Note: the PDK is modified. The flow below ran on ASAP7 with modified .lib files, in which the cells' delays, pin capacitances and power were randomly rescaled. The results are therefore not those of the original ASAP7. The other PDK files (.lef, .gds, wire RC) are unchanged.

$ cat src/rtl/uart_tx_queue.sv
// Byte FIFO feeding a UART transmitter one frame at a time over a data/send/busy handshake.
// Optional feature: define UART_TXQ_CRLF_EN to expand each 8'h0A into 8'h0D, 8'h0A on the wire.
module uart_tx_queue #(
  parameter int DEPTH_LOG2 = 4
) (
  input  logic                  clock,
  input  logic                  reset,
  input  logic [7:0]            in_data,
  input  logic                  in_valid,
  output logic                  in_ready,
  output logic [7:0]            tx_data,
  output logic                  tx_send,
  input  logic                  tx_busy,
  output logic [DEPTH_LOG2:0]   level,
  output logic                  empty,
  output logic                  full,
  output logic                  overflow
);

  localparam int                    DEPTH      = 1 << DEPTH_LOG2;
  localparam logic [DEPTH_LOG2:0]   LEVEL_FULL = DEPTH[DEPTH_LOG2:0];
  localparam logic [DEPTH_LOG2:0]   LEVEL_ONE  = 1;
  localparam logic [DEPTH_LOG2-1:0] PTR_ONE    = 1;

  typedef enum logic [1:0] {IDLE, SEND, ARMED, DRAIN} state_t;

  state_t                state, state_next;
  logic [7:0]            mem [DEPTH];
  logic [DEPTH_LOG2-1:0] wr_ptr, rd_ptr;
  logic [7:0]            head, issue_byte;
  logic                  push, pop, issue;
`ifdef UART_TXQ_CRLF_EN
  logic                  cr_sent;
`endif

  assign empty    = (level == '0);
  assign full     = (level == LEVEL_FULL);
  assign in_ready = !full;
  assign push     = in_valid && in_ready;
  assign head     = mem[rd_ptr];

  always_comb begin
    state_next = state;
    issue      = 1'b0;
    pop        = 1'b0;
    issue_byte = head;
    case (state)
      IDLE: begin
        if (!empty && !tx_busy) begin
          issue      = 1'b1;
          pop        = 1'b1;
          state_next = SEND;
`ifdef UART_TXQ_CRLF_EN
          // LF goes out twice through here: first as an inserted CR, then itself.
          if (head == 8'h0A && !cr_sent) begin
            pop        = 1'b0;
            issue_byte = 8'h0D;
          end
`endif
        end
      end
      SEND:    state_next = ARMED;
      ARMED:   if (tx_busy) state_next = DRAIN;
      DRAIN:   if (!tx_busy) state_next = IDLE;
      default: state_next = IDLE;
    endcase
  end

  always_ff @(posedge clock) begin
    if (push) mem[wr_ptr] <= in_data;
  end

  always_ff @(posedge clock) begin
    if (reset) begin
      state    <= IDLE;
      wr_ptr   <= '0;
      rd_ptr   <= '0;
      level    <= '0;
      tx_data  <= 8'h00;
      tx_send  <= 1'b0;
      overflow <= 1'b0;
`ifdef UART_TXQ_CRLF_EN
      cr_sent  <= 1'b0;
`endif
    end else begin
      state    <= state_next;
      tx_send  <= issue;
      overflow <= in_valid && !in_ready;
      if (issue) tx_data <= issue_byte;
      if (push) wr_ptr <= wr_ptr + PTR_ONE;
      if (pop) rd_ptr <= rd_ptr + PTR_ONE;
      if (push && !pop) level <= level + LEVEL_ONE;
      else if (pop && !push) level <= level - LEVEL_ONE;
`ifdef UART_TXQ_CRLF_EN
      if (issue) cr_sent <= !pop;
`endif
    end
  end

endmodule

$ cat config.mk
export PLATFORM = asap7
export DESIGN_NAME = uart_tx_queue
export DESIGN_NICKNAME = d
export VERILOG_FILES = /design/src/rtl/uart_tx_queue.sv
export SDC_FILE = /design/constraint.sdc
export NUM_CORES = 1
export LEC_CHECK = 0
export BC_NLDM_LIB_FILES = /design/modified/asap7sc7p5t_AO_RVT_FF_nldm_211120.lib /design/modified/asap7sc7p5t_INVBUF_RVT_FF_nldm_220122.lib /design/modified/asap7sc7p5t_OA_RVT_FF_nldm_211120.lib /design/modified/asap7sc7p5t_SIMPLE_RVT_FF_nldm_211120.lib /design/modified/asap7sc7p5t_SEQ_RVT_FF_nldm_220123.lib
export BUFFER_PORTS_ARGS = -buffer_cell BUFx2_ASAP7_75t_R
export CAP_MARGIN = 30
export CORE_MARGIN = 2
export CORE_UTILIZATION = 55
export CORNER = BC
export CTS_BUF_LIST = BUFx2_ASAP7_75t_R
export DETAILED_ROUTE_END_ITERATION = 16
export PLACE_DENSITY = 0.74
export SLEW_MARGIN = 15
export SYNTH_ARGS = -nofsm -noshare
export SYNTH_HDL_FRONTEND = slang
export SYNTH_SLANG_ARGS = --single-unit
$ cat constraint.sdc
# times in ps, capacitances in fF
create_clock -name clock -period 500 [get_ports clock]
set_clock_uncertainty 15 [all_clocks]
set_input_delay 100 -clock clock [delete_from_list [all_inputs] [get_ports clock]]
set_output_delay 100 -clock clock [all_outputs]
set_load 2 [all_outputs]
$ cat asap7_excerpts/config.mk
# From asap7/config.mk (excerpt)
# A value set with ?= is a default, which the design's own settings replace.
export DONT_USE_CELLS          = *x1p*_ASAP7* *xp*_ASAP7*
export DONT_USE_CELLS          += SDF* ICG*
export IO_PLACER_H             ?= M4
export IO_PLACER_V             ?= M5
export MIN_ROUTING_LAYER       ?= M2
export MIN_CLK_ROUTING_LAYER   ?= M4
export MAX_ROUTING_LAYER       ?= M7
$ cat asap7_excerpts/tech.lef
# From asap7/lef/asap7_tech_1x_201209.lef (excerpt)
LAYER M1
  TYPE ROUTING ;
  DIRECTION VERTICAL ;
  PITCH 0.036 ;
  WIDTH 0.018 ;
END M1
LAYER M2
  TYPE ROUTING ;
  DIRECTION HORIZONTAL ;
  WIDTH 0.018 ;
  PITCH 0.045 0.036 ;
END M2
LAYER M3
  TYPE ROUTING ;
  DIRECTION VERTICAL ;
  PITCH 0.036 ;
  WIDTH 0.018 ;
END M3
LAYER M4
  TYPE ROUTING ;
  DIRECTION HORIZONTAL ;
  PITCH 0.048 ;
  WIDTH 0.024 ;
END M4
LAYER M5
  TYPE ROUTING ;
  DIRECTION VERTICAL ;
  PITCH 0.048 ;
  WIDTH 0.024 ;
END M5
LAYER M6
  TYPE ROUTING ;
  DIRECTION HORIZONTAL ;
  PITCH 0.064 ;
  WIDTH 0.032 ;
END M6
LAYER M7
  TYPE ROUTING ;
  DIRECTION VERTICAL ;
  PITCH 0.064 ;
  WIDTH 0.032 ;
  TYPE ROUTING ;
  DIRECTION VERTICAL ;
END M7
# From asap7/lef/asap7sc7p5t_28_R_1x_220121a.lef (excerpt)
SITE asap7sc7p5t
  CLASS CORE ;
  SIZE 0.054 BY 0.270 ;
END asap7sc7p5t
$ cat asap7_excerpts/setRC.tcl
# From asap7/setRC.tcl (excerpt)
# Resistance in kohm and capacitance in fF, per um of wire. Final timing uses extracted values instead.
set_layer_rc -layer M2 -resistance 4.62311E-02 -capacitance 1.84542E-01
set_layer_rc -layer M3 -resistance 3.63251E-02 -capacitance 1.53955E-01
set_layer_rc -layer M4 -resistance 2.03083E-02 -capacitance 1.89434E-01
set_layer_rc -layer M5 -resistance 1.93005E-02 -capacitance 1.71593E-01
set_layer_rc -layer M6 -resistance 1.18619E-02 -capacitance 1.76146E-01
set_layer_rc -layer M7 -resistance 1.25311E-02 -capacitance 1.47030E-01
set_wire_rc -signal -resistance 3.23151E-02 -capacitance 1.73323E-01
set_wire_rc -clock -resistance 5.13971E-02 -capacitance 1.44549E-01
$ cat asap7_excerpts/modified/cells.lib
/* modified .lib: these are not the original PDK's values */
/* An excerpt, not the whole library; the values are the modified ones that the flow read. It holds,
   for a selection of cell families, the type with the most total area after synthesis of the first
   run. It also covers part of the worst setup path after layout of the first run. Delay tables are
   given for some arcs of that path, cut to the rows and columns near its slews and loads. Where
   several tables fit an arc's edges, the slowest sets its delay; tables that set no delay on this
   path are left out. Further tables are examples, with their first few index points only. Units and
   nominal conditions, the same in each file, are given once. Everything else is left out. */
/* /design/modified/asap7sc7p5t_AO_RVT_FF_nldm_211120.lib (modified) */
library (asap7sc7p5t_AO_RVT_FF_nldm_211120) {
  delay_model : table_lookup;
  capacitive_load_unit (1,ff);
  leakage_power_unit : "1pW";
  time_unit : "1ps";
  voltage_unit : "1V";
  nom_voltage : 0.77;
  lu_table_template (delay_template_7x7_x1) {
    variable_1 : input_net_transition;
    variable_2 : total_output_net_capacitance;
  }
  power_lut_template (power_template_7x7_x1) {
    variable_1 : input_transition_time;
    variable_2 : total_output_net_capacitance;
  }
  cell (AO21x1_ASAP7_75t_R) {
    area : 0.08748;
    leakage_power () {
      value : 37.7269;
    }
    pin (Y) {
      direction : output;
      function : "(A1 * A2) + (B)";
      timing () {
        related_pin : "A2";
        timing_sense : positive_unate;
        timing_type : combinational;
        cell_fall (delay_template_7x7_x1) {
          index_1 ("5, 10, 20, 40");
          index_2 ("0.72, 1.44");
          values ( \
            "10.2756, 11.9252", \
            "11.32, 12.9634", \
            "13.2931, 14.9595", \
            "16.0894, 17.8036" \
          );
        }
      }
      internal_power () {
        related_pin : "B";
        when : "(!A1 * !A2)";
        rise_power (power_template_7x7_x1) {
          index_1 ("5, 10, 20");
          index_2 ("0.72, 1.44");
          values ( \
            "0.183108, 0.191722", \
            "0.174316, 0.181404", \
            "0.169168, 0.175593" \
          );
        }
      }
    }
    pin (A1) {
      direction : input;
      capacitance : 0.496006;
      rise_capacitance : 0.496006;
      fall_capacitance : 0.489278;
    }
    pin (A2) {
      direction : input;
      capacitance : 0.507338;
      rise_capacitance : 0.507338;
      fall_capacitance : 0.507201;
    }
    pin (B) {
      direction : input;
      capacitance : 0.50757;
      rise_capacitance : 0.501454;
      fall_capacitance : 0.50757;
    }
  }
}
/* /design/modified/asap7sc7p5t_INVBUF_RVT_FF_nldm_220122.lib (modified) */
library (asap7sc7p5t_INVBUF_RVT_FF_nldm_211120) {
  lu_table_template (delay_template_7x7_x1) {
    variable_1 : input_net_transition;
    variable_2 : total_output_net_capacitance;
  }
  cell (BUFx2_ASAP7_75t_R) {
    area : 0.0729;
    leakage_power () {
      value : 43.4893;
    }
    pin (Y) {
      direction : output;
      function : "A";
      timing () {
        related_pin : "A";
        timing_sense : positive_unate;
        timing_type : combinational;
        cell_rise (delay_template_7x7_x1) {
          index_1 ("5, 10, 20");
          index_2 ("1.44, 2.88, 5.76");
          values ( \
            "7.18648, 8.48165, 10.7783", \
            "8.05, 9.34186, 11.6399", \
            "9.58031, 10.8641, 13.1563" \
          );
        }
      }
    }
    pin (A) {
      direction : input;
      capacitance : 0.473174;
      rise_capacitance : 0.473174;
      fall_capacitance : 0.472899;
    }
  }
  cell (INVx1_ASAP7_75t_R) {
    area : 0.04374;
    leakage_power () {
      value : 15.0035;
    }
    pin (Y) {
      direction : output;
      function : "!A";
      timing () {
        related_pin : "A";
        timing_sense : negative_unate;
        timing_type : combinational;
        cell_fall (delay_template_7x7_x1) {
          index_1 ("40, 80, 160, 320");
          index_2 ("5.76, 11.52, 23.04, 46.08");
          values ( \
            "22.0724, 33.1346, 54.6522, 97.6261", \
            "28.8578, 42.9584, 64.8945, 108.27", \
            "37.1334, 56.2451, 84.7673, 129.044", \
            "47.7764, 73.348, 111.067, 168.013" \
          );
        }
      }
    }
    pin (A) {
      direction : input;
      capacitance : 0.587996;
      rise_capacitance : 0.587963;
      fall_capacitance : 0.587996;
    }
  }
}
/* /design/modified/asap7sc7p5t_OA_RVT_FF_nldm_211120.lib (modified) */
library (asap7sc7p5t_OA_RVT_FF_nldm_211120) {
  lu_table_template (delay_template_7x7_x1) {
    variable_1 : input_net_transition;
    variable_2 : total_output_net_capacitance;
  }
  cell (OA211x2_ASAP7_75t_R) {
    area : 0.11664;
    leakage_power () {
      value : 48.3428;
    }
    pin (Y) {
      direction : output;
      function : "(A1 * B * C) + (A2 * B * C)";
    }
    pin (A1) {
      direction : input;
      capacitance : 0.497873;
      rise_capacitance : 0.493708;
      fall_capacitance : 0.497873;
    }
    pin (A2) {
      direction : input;
      capacitance : 0.524785;
      rise_capacitance : 0.524462;
      fall_capacitance : 0.524785;
    }
    pin (B) {
      direction : input;
      capacitance : 0.402056;
      rise_capacitance : 0.402056;
      fall_capacitance : 0.395868;
    }
    pin (C) {
      direction : input;
      capacitance : 0.41148;
      rise_capacitance : 0.41148;
      fall_capacitance : 0.404011;
    }
  }
  cell (OA33x2_ASAP7_75t_R) {
    area : 0.1458;
    pin (Y) {
      direction : output;
      function : "(A1 * B1) + (A1 * B2) + (A1 * B3) + (A2 * B1) + (A2 * B2) + (A2 * B3) + (A3 * B1) + (A3 * B2) + (A3 * B3)";
      timing () {
        related_pin : "A2";
        timing_sense : positive_unate;
        timing_type : combinational;
        when : "(!A1 * !A3 * B1 * B2 * B3)";
        cell_fall (delay_template_7x7_x1) {
          index_1 ("5, 10, 20");
          index_2 ("1.44, 2.88, 5.76");
          values ( \
            "29.6007, 32.7121, 37.6538", \
            "30.7394, 33.8416, 38.7852", \
            "33.0194, 36.1328, 41.0904" \
          );
        }
      }
    }
    pin (A1) {
      direction : input;
      capacitance : 0.532249;
      rise_capacitance : 0.531414;
      fall_capacitance : 0.532249;
    }
    pin (A2) {
      direction : input;
      capacitance : 0.505454;
      rise_capacitance : 0.504291;
      fall_capacitance : 0.505454;
    }
    pin (A3) {
      direction : input;
      capacitance : 0.564459;
      rise_capacitance : 0.564459;
      fall_capacitance : 0.55785;
    }
    pin (B1) {
      direction : input;
      capacitance : 0.56381;
      rise_capacitance : 0.556852;
      fall_capacitance : 0.56381;
    }
    pin (B2) {
      direction : input;
      capacitance : 0.545939;
      rise_capacitance : 0.538924;
      fall_capacitance : 0.545939;
    }
    pin (B3) {
      direction : input;
      capacitance : 0.596973;
      rise_capacitance : 0.596973;
      fall_capacitance : 0.596686;
    }
  }
}
/* /design/modified/asap7sc7p5t_SIMPLE_RVT_FF_nldm_211120.lib (modified) */
library (asap7sc7p5t_SIMPLE_RVT_FF_nldm_250407) {
  lu_table_template (delay_template_7x7) {
    variable_1 : input_net_transition;
    variable_2 : total_output_net_capacitance;
  }
  power_lut_template (power_template_7x7) {
    variable_1 : input_transition_time;
    variable_2 : total_output_net_capacitance;
  }
  cell (AND5x2_ASAP7_75t_R) {
    area : 0.2916;
    cell_leakage_power : 74.2955;
    leakage_power () {
      value : 74.2955;
    }
    pin (Y) {
      direction : output;
      function : "(A * B * C * D * E)";
      timing () {
        related_pin : "A";
        timing_sense : positive_unate;
        timing_type : combinational;
        cell_rise (delay_template_7x7) {
          index_1 ("5, 10, 20");
          index_2 ("5.76, 11.52, 23.04");
          values ( \
            "26.7221, 35.0679, 49.9415", \
            "27.808, 36.1695, 51.0324", \
            "30.1023, 38.4405, 53.3363" \
          );
        }
      }
    }
    pin (A) {
      direction : input;
      capacitance : 0.836705;
      rise_capacitance : 0.834126;
      fall_capacitance : 0.836705;
    }
    pin (B) {
      direction : input;
      capacitance : 0.799722;
      rise_capacitance : 0.799722;
      fall_capacitance : 0.775844;
    }
    pin (C) {
      direction : input;
      capacitance : 0.8242;
      rise_capacitance : 0.8242;
      fall_capacitance : 0.800115;
    }
    pin (D) {
      direction : input;
      capacitance : 0.798559;
      rise_capacitance : 0.798559;
      fall_capacitance : 0.771733;
    }
    pin (E) {
      direction : input;
      capacitance : 0.789535;
      rise_capacitance : 0.789535;
      fall_capacitance : 0.762679;
    }
  }
  cell (FAx1_ASAP7_75t_R) {
    area : 0.20412;
    cell_leakage_power : 69.8064;
    leakage_power () {
      value : 69.8064;
    }
    pin (CON) {
      direction : output;
      function : "(!A * !B) + (!A * !CI) + (!B * !CI)";
      timing () {
        related_pin : "A";
        timing_sense : negative_unate;
        timing_type : combinational;
        cell_rise (delay_template_7x7) {
          index_1 ("5, 10");
          index_2 ("0.72, 1.44");
          values ( \
            "8.70858, 11.0521", \
            "9.54825, 11.8997" \
          );
        }
      }
    }
    pin (SN) {
      direction : output;
      function : "(A * B * !CI) + (A * !B * CI) + (!A * B * CI) + (!A * !B * !CI)";
    }
    pin (A) {
      direction : input;
      capacitance : 1.55289;
      rise_capacitance : 1.55289;
      fall_capacitance : 1.55146;
    }
    pin (B) {
      direction : input;
      capacitance : 1.7039;
      rise_capacitance : 1.70142;
      fall_capacitance : 1.7039;
    }
    pin (CI) {
      direction : input;
      capacitance : 1.25498;
      rise_capacitance : 1.25327;
      fall_capacitance : 1.25498;
    }
  }
  cell (NAND2x1_ASAP7_75t_R) {
    area : 0.08748;
    cell_leakage_power : 48.195;
    leakage_power () {
      value : 48.195;
    }
    pin (Y) {
      direction : output;
      function : "(!A) + (!B)";
      timing () {
        related_pin : "A";
        timing_sense : negative_unate;
        timing_type : combinational;
        cell_rise (delay_template_7x7) {
          index_1 ("5, 10, 20");
          index_2 ("0.72, 1.44, 2.88");
          values ( \
            "5.27336, 6.6349, 9.28152", \
            "6.38791, 7.75758, 10.4222", \
            "8.36012, 9.98981, 12.7595" \
          );
        }
      }
      internal_power () {
        related_pin : "B";
        rise_power (power_template_7x7) {
          index_1 ("5, 10, 20");
          index_2 ("0.72, 1.44, 2.88");
          values ( \
            "0.416977, 0.455891, 0.491496", \
            "0.380308, 0.414069, 0.453339", \
            "0.367344, 0.387541, 0.414638" \
          );
        }
      }
    }
    pin (A) {
      direction : input;
      capacitance : 1.15451;
      rise_capacitance : 1.15451;
      fall_capacitance : 1.11848;
    }
    pin (B) {
      direction : input;
      capacitance : 1.15619;
      rise_capacitance : 1.15447;
      fall_capacitance : 1.15619;
    }
  }
  cell (NOR2x1_ASAP7_75t_R) {
    area : 0.08748;
    cell_leakage_power : 22.4777;
    leakage_power () {
      value : 22.4777;
    }
    pin (Y) {
      direction : output;
      function : "(!A * !B)";
      timing () {
        related_pin : "A";
        timing_sense : negative_unate;
        timing_type : combinational;
        cell_rise (delay_template_7x7) {
          index_1 ("5, 10");
          index_2 ("0.72, 1.44");
          values ( \
            "6.10934, 7.81028", \
            "7.20671, 8.96194" \
          );
        }
      }
    }
    pin (A) {
      direction : input;
      capacitance : 1.05676;
      rise_capacitance : 1.02117;
      fall_capacitance : 1.05676;
    }
    pin (B) {
      direction : input;
      capacitance : 1.07106;
      rise_capacitance : 1.07106;
      fall_capacitance : 1.06916;
    }
  }
  cell (OR5x1_ASAP7_75t_R) {
    area : 0.11664;
    cell_leakage_power : 42.9563;
    leakage_power () {
      value : 42.9563;
    }
    pin (Y) {
      direction : output;
      function : "(A) + (B) + (C) + (D) + (E)";
      timing () {
        related_pin : "A";
        timing_sense : positive_unate;
        timing_type : combinational;
        cell_rise (delay_template_7x7) {
          index_1 ("5, 10");
          index_2 ("0.72, 1.44");
          values ( \
            "8.00267, 9.43248", \
            "9.01674, 10.4463" \
          );
        }
      }
    }
    pin (A) {
      direction : input;
      capacitance : 0.5333;
      rise_capacitance : 0.5333;
      fall_capacitance : 0.53151;
    }
    pin (B) {
      direction : input;
      capacitance : 0.491129;
      rise_capacitance : 0.480419;
      fall_capacitance : 0.491129;
    }
    pin (C) {
      direction : input;
      capacitance : 0.489246;
      rise_capacitance : 0.478015;
      fall_capacitance : 0.489246;
    }
    pin (D) {
      direction : input;
      capacitance : 0.489627;
      rise_capacitance : 0.477525;
      fall_capacitance : 0.489627;
    }
    pin (E) {
      direction : input;
      capacitance : 0.52795;
      rise_capacitance : 0.515077;
      fall_capacitance : 0.52795;
    }
  }
  cell (XNOR2x2_ASAP7_75t_R) {
    area : 0.16038;
    cell_leakage_power : 125.036;
    leakage_power () {
      value : 125.036;
    }
    pin (Y) {
      direction : output;
      function : "(A * B) + (!A * !B)";
      timing () {
        related_pin : "A";
        timing_sense : non_unate;
        timing_type : combinational;
        cell_rise (delay_template_7x7) {
          index_1 ("5, 10");
          index_2 ("1.44, 2.88, 5.76");
          values ( \
            "13.0632, 14.4917, 17.0563", \
            "13.7911, 15.223, 17.785" \
          );
        }
      }
    }
    pin (A) {
      direction : input;
      capacitance : 1.10388;
      rise_capacitance : 1.09735;
      fall_capacitance : 1.10388;
    }
    pin (B) {
      direction : input;
      capacitance : 1.03463;
      rise_capacitance : 1.03463;
      fall_capacitance : 0.936581;
    }
  }
}
/* /design/modified/asap7sc7p5t_SEQ_RVT_FF_nldm_220123.lib (modified) */
library (asap7sc7p5t_SEQ_RVT_FF_nldm_220123) {
  lu_table_template (delay_template_7x7) {
    variable_1 : input_net_transition;
    variable_2 : total_output_net_capacitance;
  }
  power_lut_template (passive_power_template_7x1) {
    variable_1 : input_transition_time;
  }
  cell (DFFHQNx1_ASAP7_75t_R) {
    area : 0.2916;
    leakage_power () {
      value : 82.8839;
    }
    pin (QN) {
      direction : output;
      function : "IQN";
      timing () {
        related_pin : "CLK";
        timing_sense : non_unate;
        timing_type : rising_edge;
        cell_rise (delay_template_7x7) {
          index_1 ("10, 20, 40");
          index_2 ("5.76, 11.52, 23.04");
          values ( \
            "34.054, 44.2756, 63.7283", \
            "35.7048, 45.9173, 65.376", \
            "38.0785, 48.2909, 67.7523" \
          );
        }
      }
    }
    pin (CLK) {
      direction : input;
      capacitance : 0.454149;
      rise_capacitance : 0.450181;
      fall_capacitance : 0.454149;
      internal_power () {
        when : "(!D * !QN)";
        fall_power (passive_power_template_7x1) {
          index_1 ("5, 10, 20");
          values ( \
            "0.94162, 0.934019, 0.927255" \
          );
        }
      }
    }
    pin (D) {
      direction : input;
      capacitance : 0.540574;
      rise_capacitance : 0.540574;
      fall_capacitance : 0.538753;
    }
    ff (IQN,IQNN) {
      clocked_on : "CLK";
      next_state : "!D";
    }
  }
}
Results with the modified .lib:
# The excerpt's cells in the synthesized netlist of the first run
# synth_cell_usage
cell	n	total_area_um2
DFFHQNx1	153	44.615
NAND2x1	115	10.060
AO21x1	101	8.835
OA211x2	75	8.748
NOR2x1	82	7.173
INVx1	93	4.068
BUFx2	50	3.645
OA33x2	16	2.333
AND5x2	7	2.041
XNOR2x2	6	0.962
OR5x1	6	0.700
FAx1	2	0.408
types not in the excerpt (16)	106	11.314
all cells	812	104.903

# Slew, load and delay along the final worst setup path of the first run
# With extracted wires. A load is pins plus wire; the timer also models wire resistance, so a delay can differ from the table's value at that load.
# layout_path_start
path_type	register -> register
launch_clock_arrival_ps	29.8
# layout_path_arcs
cell	pins	edges	wire_delay_in_ps	in_slew_ps	fanout	load_cap_fF	arc_delay_ps	t_out_ps
DFFHQNx1	CLK to QN	rise to rise	0.0	15.3	29	18.83	53.3	83.1
INVx1	A to Y	rise to fall	9.2	85.5	26	16.89	53.0	145.4
OA211x2	B to Y	fall to fall	3.2	82.4	1	1.46	50.2	198.7
OA33x2	A2 to Y	fall to fall	0.2	13.4	1	1.11	30.8	229.7
AO21x1	A2 to Y	fall to fall	0.2	11.2	1	1.28	12.7	242.6
OA211x2	B to Y	fall to fall	0.3	8.0	1	0.70	25.5	268.4
# layout_capture
arrival_ps	268.4
t_required_ps	513.4
slack_ps	245.0

Results with the modified .lib:
==> results.ini, run 1 <==
[clocking]
ctsResizeCount = 0
clk_pin_slew_worst_paths_ps = 15
cts_tree = done
clockRootBuffer = BUFx2
cts.sinks = 153
h-tree-depth = 4
cts_buffers = 17
cts_setup_buffers = 0
cts_buffer_depth = 2
insertion_delay_ps = 31
cts_hold_buf = 0

[layout]
fin_nets = 808
final_util = 0.5770
num_antenna_cells = 0
final_cell_mix = DFFHQNx1, NAND2x1, AO21x1, INVx1, NOR2x1
syn_to_final_growth_pct = 1.848
drive_gt1_frac = 0.2776
final_common_cell = DFFHQNx1

[grt]
gr-usage-m2 = 0.1819
overflow = 0
grt_first_pass_wirelength_um = 3072
m4_usage = 0.01927
grt_max_degree = 57
gr-usage-all-layers = 0.07398
grt_pass1_vias = 6099
busiest_layer = M2
m3_usage = 0.1379

[sta]
finalMaxSlewViolations = 0
setup_slack_ps = 245.0
timing.fmax_mhz = 3921
period_share = 0.5101
setup_viol_count_final = 0
max_slew.worst_pin.slew_ps = 131.9
hold_violations = 0
grt_setup_unrepaired = no
whs_ps = 14.86
slew_headroom = 0.5877
finalCriticalPeriod_ps = 255.0
finalSetupTns_ps = 0

[floorplanning]
die_area_um2 = 317.2
die_w_um = 17.81
num_io_pins = 30
coreArea_um2 = 185.2
start_util = 0.5665
num_rows = 50
fp.dieH_um = 17.81

[worst_setup_path]
critPathRequiredTime_ps = 513
critPathLaunchType = flip-flop
worstPathMaxFanout = 29
path_class = reg2reg
reg2regPathDepth = 5
arrival_ps = 268
end_kind = flip-flop
reg2reg_from = rd_ptr[2]
rrSetupSlack_ps = 245
r2r_end = tx_data[4]

[power_and_ir_drop]
ir_drop_v = 0.003964
p_total_w = 0.001676
pwr_density_cell_mw_per_mm2 = 15690
p_leak_nw = 35.53

[placed_design]
numPortBuffers = 29
place_congestion = 0.5603
post-dp-hpwl_um = 1344
pre_cts_slack_ps = 238.9

[route]
drt_first_pass_iters = 4
wl_um = 1937
num_vias = 6812
wl_m3_um = 886
routedWlPerCell_um = 2.136
m4WireLength_um = 206
ant_nets = 0
vias_per_cell = 7.510
first_iter_violations = 150
drc = 0
wl_m2_um = 796

[synth]
syn_inst = 812
synth_fp_nets = 826
yosys_warnings = 1
syn-cell-area_um2 = 104.9
synth_seq_cells = 153
seq_area_frac_synth = 0.4253
postSynthAreaPerCell_um2 = 0.1292
ys_types = 28

[worst_hold_path]
hold_start = mem[15][2]
hp-class = reg2reg
whs_path_depth = 2
min_to = mem[15][2]

[run]
max-cap-violations = 0

[outcome]
status = complete, no violations

## power breakdown
group	switching (W)	internal [W]	total (W)
clock	0.000160	0.0000650	0.000225
combinational	0.000213	0.000347	0.000559
sequential	0.0000995	0.000793	0.000892
## routing by layer
layer | part of all wire | up-vias
M7 | 0 | -
M6 | 0 | 0
M5 | 0.024 | 0
M4 | 0.11 | 33
M3 | 0.46 | 377
M2 | 0.41 | 3713
M1 | - | 2689
## logic make-up after synthesis
kind of cell             synth area share
flip-flops                         0.4253
XOR/XNOR                         0.009173
AO/OA/AOI/OAI                      0.2347
adder cells (fa/ha/maj)          0.003892
AND/OR/NAND/NOR                    0.2284
buffers and inverters             0.09854
## state kept, by name (all words and copies together) (netlist names)
name / cells
wr_ptr: 4
tx_data: 8
mem: 128
level: 5
overflow: 1
tx_send: 1
state: 2
rd_ptr: 4
## worst max-delay path by stage
stage,to,slack (ps),depth (start not counted),startpoint
after CTS,tx_data[4],251,5,rd_ptr[2]
after global placement,level[3],245,11,in_valid
final,tx_data[4],245,5,rd_ptr[2]
after detailed placement,level[3],239,11,in_valid
after floorplan,level[3],264,11,in_valid
after global routing,tx_data[2],237,5,rd_ptr[2]
## through the flow
step | cell area (µm²) | instances
2_1_floorplan | 104.9 | 812
3_3_place_gp | 103.8 | 874
3_5_place_dp | 104.1 | 875
4_1_cts | 106.8 | 907
5_1_grt | 106.8 | 907
6_report | 106.8 | 907
## synthesized netlist by cell type
cell type,instances,area share
OR2x2,4,0.0033
AND4x1,14,0.014
FAx1,2,0.0039
AOI21x1,2,0.0022
INVx2,1,0.00056
OA33x2,16,0.022
OR5x1,6,0.0067
AND3x1,7,0.0058
BUFx4f,2,0.0022
NOR2x1,82,0.068
BUFx12f,4,0.010
AND5x2,7,0.019
AOI211x1,1,0.0017
AO21x1,101,0.084
INVx1,93,0.039
OA211x2,75,0.083
BUFx2,50,0.035
OA21x2,41,0.040
NOR3x1,1,0.0015
DFFHQNx1,153,0.43
BUFx6f,4,0.0056
AND2x2,10,0.0083
OR4x1,2,0.0019
OAI21x1,1,0.0011
XNOR2x2,6,0.0092
OR3x1,4,0.0033
BUFx3,8,0.0067
NAND2x1,115,0.096
## worst max-delay path: stages, from the launching register on
cell      delay [ps]
DFFHQNx1          53
INVx1             53
OA211x2           50
OA33x2            31
AO21x1            13
OA211x2           26
## area by class of cell
class | count | area, µm²
Clock buffer | 17 | 1.239
Clock inverter | 15 | 1.458
Fill cell | 958 | 78.32
Inverter | 94 | 4.126
Multi-Input combinational cell | 497 | 49.95
Sequential cell | 153 | 44.63
Tap cell | 100 | 2.916
Timing Repair Buffer | 31 | 2.522
(Power assumes the default switching activity.)
==> run 2: changes to the inputs <==
==> constraint.sdc (replaced) <==
# times in ps, capacitances in fF
create_clock -name clock -period 250 [get_ports clock]
set_clock_uncertainty 15 [all_clocks]
set_input_delay 50 -clock clock [delete_from_list [all_inputs] [get_ports clock]]
set_output_delay 50 -clock clock [all_outputs]
set_load 2 [all_outputs]
Results with the modified .lib:
==> run 2 against run 1 <==
  * Routed wire length up 1.9%
  * Sequential share of layout area is 0.074 points lower
  * Critical path type unchanged
  * Worst setup slack got worse by 200 ps
  * Global-route usage is 0.089 points higher
  * Largest cell class unchanged
==> results.ini, run 2 (same netlist as run 1, synthesis figures left out) <==
[grt]
m3_usage = 0.1429  ; was 0.1379
gr-usage-all-layers = 0.07487  ; was 0.07398
grt_pass1_vias = 6165  ; was 6099
gr-usage-m2 = 0.1833  ; was 0.1819
overflow = 0  ; unchanged
grt_first_pass_wirelength_um = 3112  ; was 3072 µm
busiest_layer = M2  ; unchanged
grt_max_degree = 38  ; was 57
m4_usage = 0.01914  ; was 0.01927

[worst_setup_path]
crit_buf_inv = 2  ; was 1
end_kind = flip-flop  ; unchanged
path_cells = AND4x1 -> AOI21x1 -> AND2x2 -> INVx1 -> FAx1 -> FAx1 -> INVx1 -> AND3x1 -> OR3x1 -> AOI21x1  ; was INVx1 -> OA211x2 -> OA33x2 -> AO21x1 -> OA211x2
critPathLaunchType = flip-flop  ; unchanged
worstPathMaxFanout = 12  ; was 29
cpMaxStageDelayCell = DFFHQNx1  ; unchanged
crit_family = simple AND/OR/NAND/NOR gates  ; was compound AO/OA/AOI/OAI gates
path_class = reg2reg  ; unchanged
slowest_delay_ps = 35  ; was 53 ps
arrival_ps = 214  ; was 268 ps
critPathRequiredTime_ps = 260  ; was 513 ps

[layout]
nFillCells = 987  ; was 958
num_antenna_cells = 0  ; unchanged
fin_nets = 819  ; was 808
drive_gt1_frac = 0.2847  ; was 0.2776
largest_register_ff_count = 128  ; unchanged
layout.cells.non_filler = 915  ; was 907
top_register = mem  ; unchanged
final_cell_mix = DFFHQNx1, NAND2x1, AO21x1, INVx1, NOR2x1  ; unchanged
final_common_cell = DFFHQNx1  ; unchanged
reg_top3 = mem x128, tx_data x8, level x5  ; unchanged
syn_to_final_growth_pct = 2.029  ; was 1.848%

[route]
drt_first_pass_iters = 4  ; unchanged
first_iter_violations = 149  ; was 150
wl_um = 1973  ; was 1937 µm
num_vias = 6852  ; was 6812
routedWlPerCell_um = 2.156  ; was 2.136 µm
drc = 0  ; unchanged
ant_nets = 0  ; unchanged
vias_per_cell = 7.489  ; was 7.510

[floorplanning]
num_io_pins = 30  ; unchanged
die_area_um2 = 317.2  ; unchanged
start_util = 0.5665  ; unchanged
fp.dieH_um = 17.81  ; unchanged
die_w_um = 17.81  ; unchanged
coreArea_um2 = 185.2  ; unchanged
num_rows = 50  ; unchanged

[sta]
grt_setup_unrepaired = no  ; unchanged
max_slew.worst_pin.slew_ps = 79.78  ; was 131.9 ps
timing.fmax_mhz = 4891  ; was 3921 MHz
setup_viol_count_final = 0  ; unchanged
period_share = 0.8179  ; was 0.5101
hold_violations = 0  ; unchanged
slew_headroom = 0.7507  ; was 0.5877
finalCriticalPeriod_ps = 204.5  ; was 255.0 ps
finalSetupTns_ps = 0  ; unchanged
finalMaxSlewViolations = 0  ; unchanged

[power_and_ir_drop]
p_leak_nw = 35.75  ; was 35.53 nW
p_total_w = 0.003318  ; was 0.001676 W
ir_drop_v = 0.007816  ; was 0.003964 V
pwr_density_cell_mw_per_mm2 = 31000  ; was 15690 mW/mm²

[clocking]
insertion_delay_ps = 31  ; about the same
cts.sinks = 153  ; unchanged
cts_setup_buffers = 0  ; unchanged
h-tree-depth = 4  ; unchanged
clockRootBuffer = BUFx2  ; unchanged
cts_buffer_depth = 2  ; unchanged
cts_buffers = 17  ; unchanged
cts_tree = done  ; unchanged
clk_pin_slew_worst_paths_ps = 15  ; about the same
cts_hold_buf = 0  ; unchanged
ctsResizeCount = 0  ; unchanged

[run]
max-cap-violations = 0  ; unchanged

[outcome]
status = complete, no violations  ; unchanged

[placed_design]
post-dp-hpwl_um = 1375  ; was 1344 µm
place_congestion = 0.5538  ; was 0.5603
numPortBuffers = 29  ; unchanged
dp_cells = 886  ; was 875

[worst_hold_path]
hp-class = in2reg  ; was reg2reg

run 2: cell count changes in the layout (fill, tap and decap cells not counted):
cell | previous run | this run
BUFx16f | 1 | 0
BUFx2 | 46 | 47
BUFx3 | 1 | 11
BUFx6f | 0 | 2
CKINVDCx5p33 | 1 | 0
INVx2 | 3 | 7
INVx3 | 5 | 4
INVx4 | 5 | 1
INVx5 | 1 | 0
INVx6 | 1 | 0
run 2: power by group:
part / total, W / internal (W) / switching (W)
registers: 0.00175 / 0.00159 / 0.000158
logic: 0.00117 / 0.000702 / 0.000470
clock network: 0.000400 / 0.000113 / 0.000287
run 2: layout make-up:
type | instances | area, µm² | share of cell area
clock inverter | 11 | 0.7290 | 0.006811
multi-input combinational | 497 | 49.95 | 0.4667
tap | 100 | 2.916 | 0.02724
clock buffer | 18 | 1.312 | 0.01226
inverter | 94 | 4.126 | 0.03855
timing repair buffer | 42 | 3.368 | 0.03147
sequential | 153 | 44.63 | 0.4170
run 2: layer usage:
metal	vias up	routed length, µm	part of all wire
M1	2708	-	-
M2	3671	813	0.41
M3	437	920	0.47
M4	36	198	0.10
M5	0	40	0.020
M6	0	0	0
M7	-	0	0
run 2: stage by stage:
stage	area, µm²	utilization	hold WS [ps]	setup WS [ps]
after floorplan	104.9	-	13.45	55.65
after global placement	105.0	0.5670	14.35	44.83
after detailed placement	105.0	0.5670	14.28	39.57
after CTS	107.0	0.5780	7.505	48.49
after global routing	107.0	0.5780	5.107	40.09
final	107.0	0.5780	8.111	45.54
run 2: worst paths after layout:
check | cells after the start | startpoint | slack, ps | end
worst max register to register | 10 | level[2] | 46 | level[3]
worst min-delay path | 2 | reset | 8 | level[3]
worst max-delay path | 10 | level[2] | 46 | level[3]
worst min register to register | 2 | mem[15][1] | 15 | mem[15][1]
run 2: worst register-to-register path, stage by stage, from the launching register on:
cell and delay [ps]:
DFFHQNx1 35, AND4x1 31, AOI21x1 21, AND2x2 24, INVx1 7, FAx1 13
FAx1 14, INVx1 6, AND3x1 13, OR3x1 15, AOI21x1 6
==> run 3: changes to the inputs <==
--- a/config.mk
+++ b/config.mk
@@ -13,7 +13,7 @@
 export CORNER = BC
 export CTS_BUF_LIST = BUFx2_ASAP7_75t_R
 export DETAILED_ROUTE_END_ITERATION = 16
-export PLACE_DENSITY = 0.74
+export PLACE_DENSITY = 0.77
 export SLEW_MARGIN = 15
 export SYNTH_ARGS = -nofsm -noshare
 export SYNTH_HDL_FRONTEND = slang
==> constraint.sdc (replaced) <==
# times in ps, capacitances in fF
create_clock -name clock -period 180 [get_ports clock]
set_clock_uncertainty 15 [all_clocks]
set_input_delay 36 -clock clock [delete_from_list [all_inputs] [get_ports clock]]
set_output_delay 36 -clock clock [all_outputs]
set_load 2 [all_outputs]
Results with the modified .lib:
==> run 3 against run 2 <==
  * Final cell count is 3.2% higher
  * Highest routed layer unchanged
  * Critical path type unchanged
  * Flip-flop and latch count is the same
  * Routed wire length is 1.1% higher
==> results.ini, run 3 (same netlist as run 1, synthesis figures left out) <==
[clocking]
clockRootBuffer = BUFx2  ; unchanged
insertion_delay_ps = 30  ; was 31 ps
h-tree-depth = 4  ; unchanged
cts_buffers = 17  ; unchanged
cts_tree = done  ; unchanged
cts.sinks = 153  ; unchanged
clk_pin_slew_worst_paths_ps = 14  ; was 15 ps
ctsResizeCount = 0  ; unchanged
cts_buffer_depth = 2  ; unchanged

[outcome]
status = complete, no violations  ; unchanged

[layout]
syn_to_final_growth_pct = 4.670  ; was 2.029%
reg_top3 = mem x128, tx_data x8, level x5  ; unchanged
final_common_cell = DFFHQNx1  ; unchanged
largest_register_ff_count = 128  ; unchanged
drive_gt1_frac = 0.3116  ; was 0.2847
num_antenna_cells = 0  ; unchanged
final_cell_mix = DFFHQNx1, NAND2x1, AO21x1, INVx1, NOR2x1  ; unchanged
nFillCells = 915  ; was 987
fin_nets = 848  ; was 819
top_register = mem  ; unchanged

[route]
vias_per_cell = 7.433  ; was 7.489
routedWlPerCell_um = 2.112  ; was 2.156 µm
wl_um = 1994  ; was 1973 µm
drc = 0  ; unchanged
first_iter_violations = 206  ; was 149
drt_first_pass_iters = 4  ; unchanged
ant_nets = 0  ; unchanged
num_vias = 7017  ; was 6852

[sta]
finalMaxSlewViolations = 0  ; unchanged
period_share = 0.9749  ; was 0.8179
finalSetupTns_ps = 0  ; unchanged
finalCriticalPeriod_ps = 175.5  ; was 204.5 ps
grt_setup_unrepaired = no  ; unchanged
max_slew.worst_pin.slew_ps = 76.65  ; was 79.78 ps
hold_violations = 0  ; unchanged
timing.fmax_mhz = 5699  ; was 4891 MHz
setup_viol_count_final = 0  ; unchanged
slew_headroom = 0.7605  ; was 0.7507

[floorplanning]
coreArea_um2 = 185.2  ; unchanged
die_area_um2 = 317.2  ; unchanged
start_util = 0.5665  ; unchanged
num_io_pins = 30  ; unchanged
num_rows = 50  ; unchanged
die_w_um = 17.81  ; unchanged
fp.dieH_um = 17.81  ; unchanged

[worst_setup_path]
arrival_ps = 189  ; was 214 ps
cpMaxStageDelayCell = AND5x2  ; was DFFHQNx1
path_cells = AND5x2 -> OR3x1 -> AND2x4 -> INVx2 -> FAx1 -> BUFx3 -> INVx1 -> OR5x1 -> AND4x1 -> AO21x1  ; was AND4x1 -> AOI21x1 -> AND2x2 -> INVx1 -> FAx1 -> FAx1 -> INVx1 -> AND3x1 -> OR3x1 -> AOI21x1
crit_buf_inv = 3  ; was 2
critPathLaunchType = flip-flop  ; unchanged
critPathRequiredTime_ps = 193  ; was 260 ps
crit_family = simple AND/OR/NAND/NOR gates  ; unchanged
worstPathMaxFanout = 3  ; was 12
path_class = reg2reg  ; unchanged
end_kind = flip-flop  ; unchanged
slowest_delay_ps = 30  ; was 35 ps

[grt]
grt_pass1_vias = 6451  ; was 6165
grt_max_degree = 38  ; unchanged
grt_first_pass_wirelength_um = 3194  ; was 3112 µm
gr-usage-all-layers = 0.07611  ; was 0.07487
overflow = 0  ; unchanged

[power_and_ir_drop]
p_seq_frac = 0.509  ; was 0.526
intPower_w = 0.003405  ; was 0.002403 W
switching_power_w = 0.001283  ; was 0.0009152 W
pwr_density_cell_mw_per_mm2 = 42700  ; was 31000 mW/mm²
ir_drop_v = 0.01062  ; was 0.007816 V
power_frac_comb = 0.371  ; was 0.353
p_leak_nw = 37.52  ; was 35.75 nW
p_sw_frac = 0.2738  ; was 0.2759
p_total_w = 0.004688  ; was 0.003318 W
clkPwrFrac = 0.120  ; was 0.121

[placed_design]
numPortBuffers = 29  ; unchanged
place_congestion = 0.5611  ; was 0.5538
post-dp-hpwl_um = 1422  ; was 1375 µm

[worst_hold_path]
hp-class = in2reg  ; unchanged

[run]
max-cap-violations = 0  ; unchanged

run 3: changes by cell type in the layout (fill, tap and decap cells not counted), moves of 2 or more:
cell    delta
INVx3      -2
BUFx6f     +3
BUFx3     +23
BUFx2      +3
INVx2      +2
run 3: per-stage QoR:
step,cell area [µm²],std cells,setup slack (ps),util,hold slack (ps)
after global placement,107.4,911,8.955,0.5802,14.14
after detailed placement,107.4,911,4.184,0.5802,14.37
after global routing,109.8,944,0.2917,0.5930,0.4783
after CTS,109.7,943,4.412,0.5925,1.468
after floorplan,105.0,812,-5.962,-,13.45
final,109.8,944,4.520,0.5930,3.473
run 3: worst paths after layout:
check	slack, ps	cells past startpoint	end	start
worst min-delay path	3	3	rd_ptr[1]	reset
worst min register to register	15	2	mem[15][0]	mem[15][0]
worst max-delay path	5	10	level[4]	level[4]
worst max register to register	5	10	level[4]	level[4]
run 3: worst min-delay path: cells and delay by family:
kind | cells | cell delay [ps]
buf+inv | 2 | 13
simple gates | 1 | 6
run 3: area by class of cell:
class | instances | area (µm²) | area share
Clock buffer | 18 | 1.312 | 0.01195
Clock inverter | 11 | 0.7436 | 0.006772
Inverter | 94 | 4.141 | 0.03771
Multi-Input combinational cell | 497 | 50.01 | 0.4555
Sequential cell | 153 | 44.64 | 0.4066
Tap cell | 100 | 2.916 | 0.02656
Timing Repair Buffer | 71 | 6.036 | 0.05497
run 3: routing by layer:
layer  wire (µm)  vias up  part of all wire  GRT usage
M6             0        0                 0          0
M7             0        -                 0          0
M3           977      386              0.49     0.1520
M1             -     2766                 -          -
M4           183       32             0.092    0.01975
M5            31        0             0.016    0.01556
M2           802     3833              0.40     0.1812
run 3: power groups by stage:
| stage | Combinational (W) | Sequential [W] | Clock, W |
|---|---|---|---|
| finish | 0.00174 | 0.00239 | 0.000561 |
| floorplan | 0.00160 | 0.00242 | 0 |
| detailed placement | 0.00173 | 0.00244 | 0 |
| global route | 0.00181 | 0.00240 | 0.000597 |
| global placement | 0.00170 | 0.00244 | 0 |
| CTS | 0.00173 | 0.00239 | 0.000562 |
run 3: timing repair:
action                     4_1_cts  5_1_grt
setup buffers                    0        1
hold buffers                     3        0
setup endpoints to repair        0        1
hold endpoints to repair         3        0
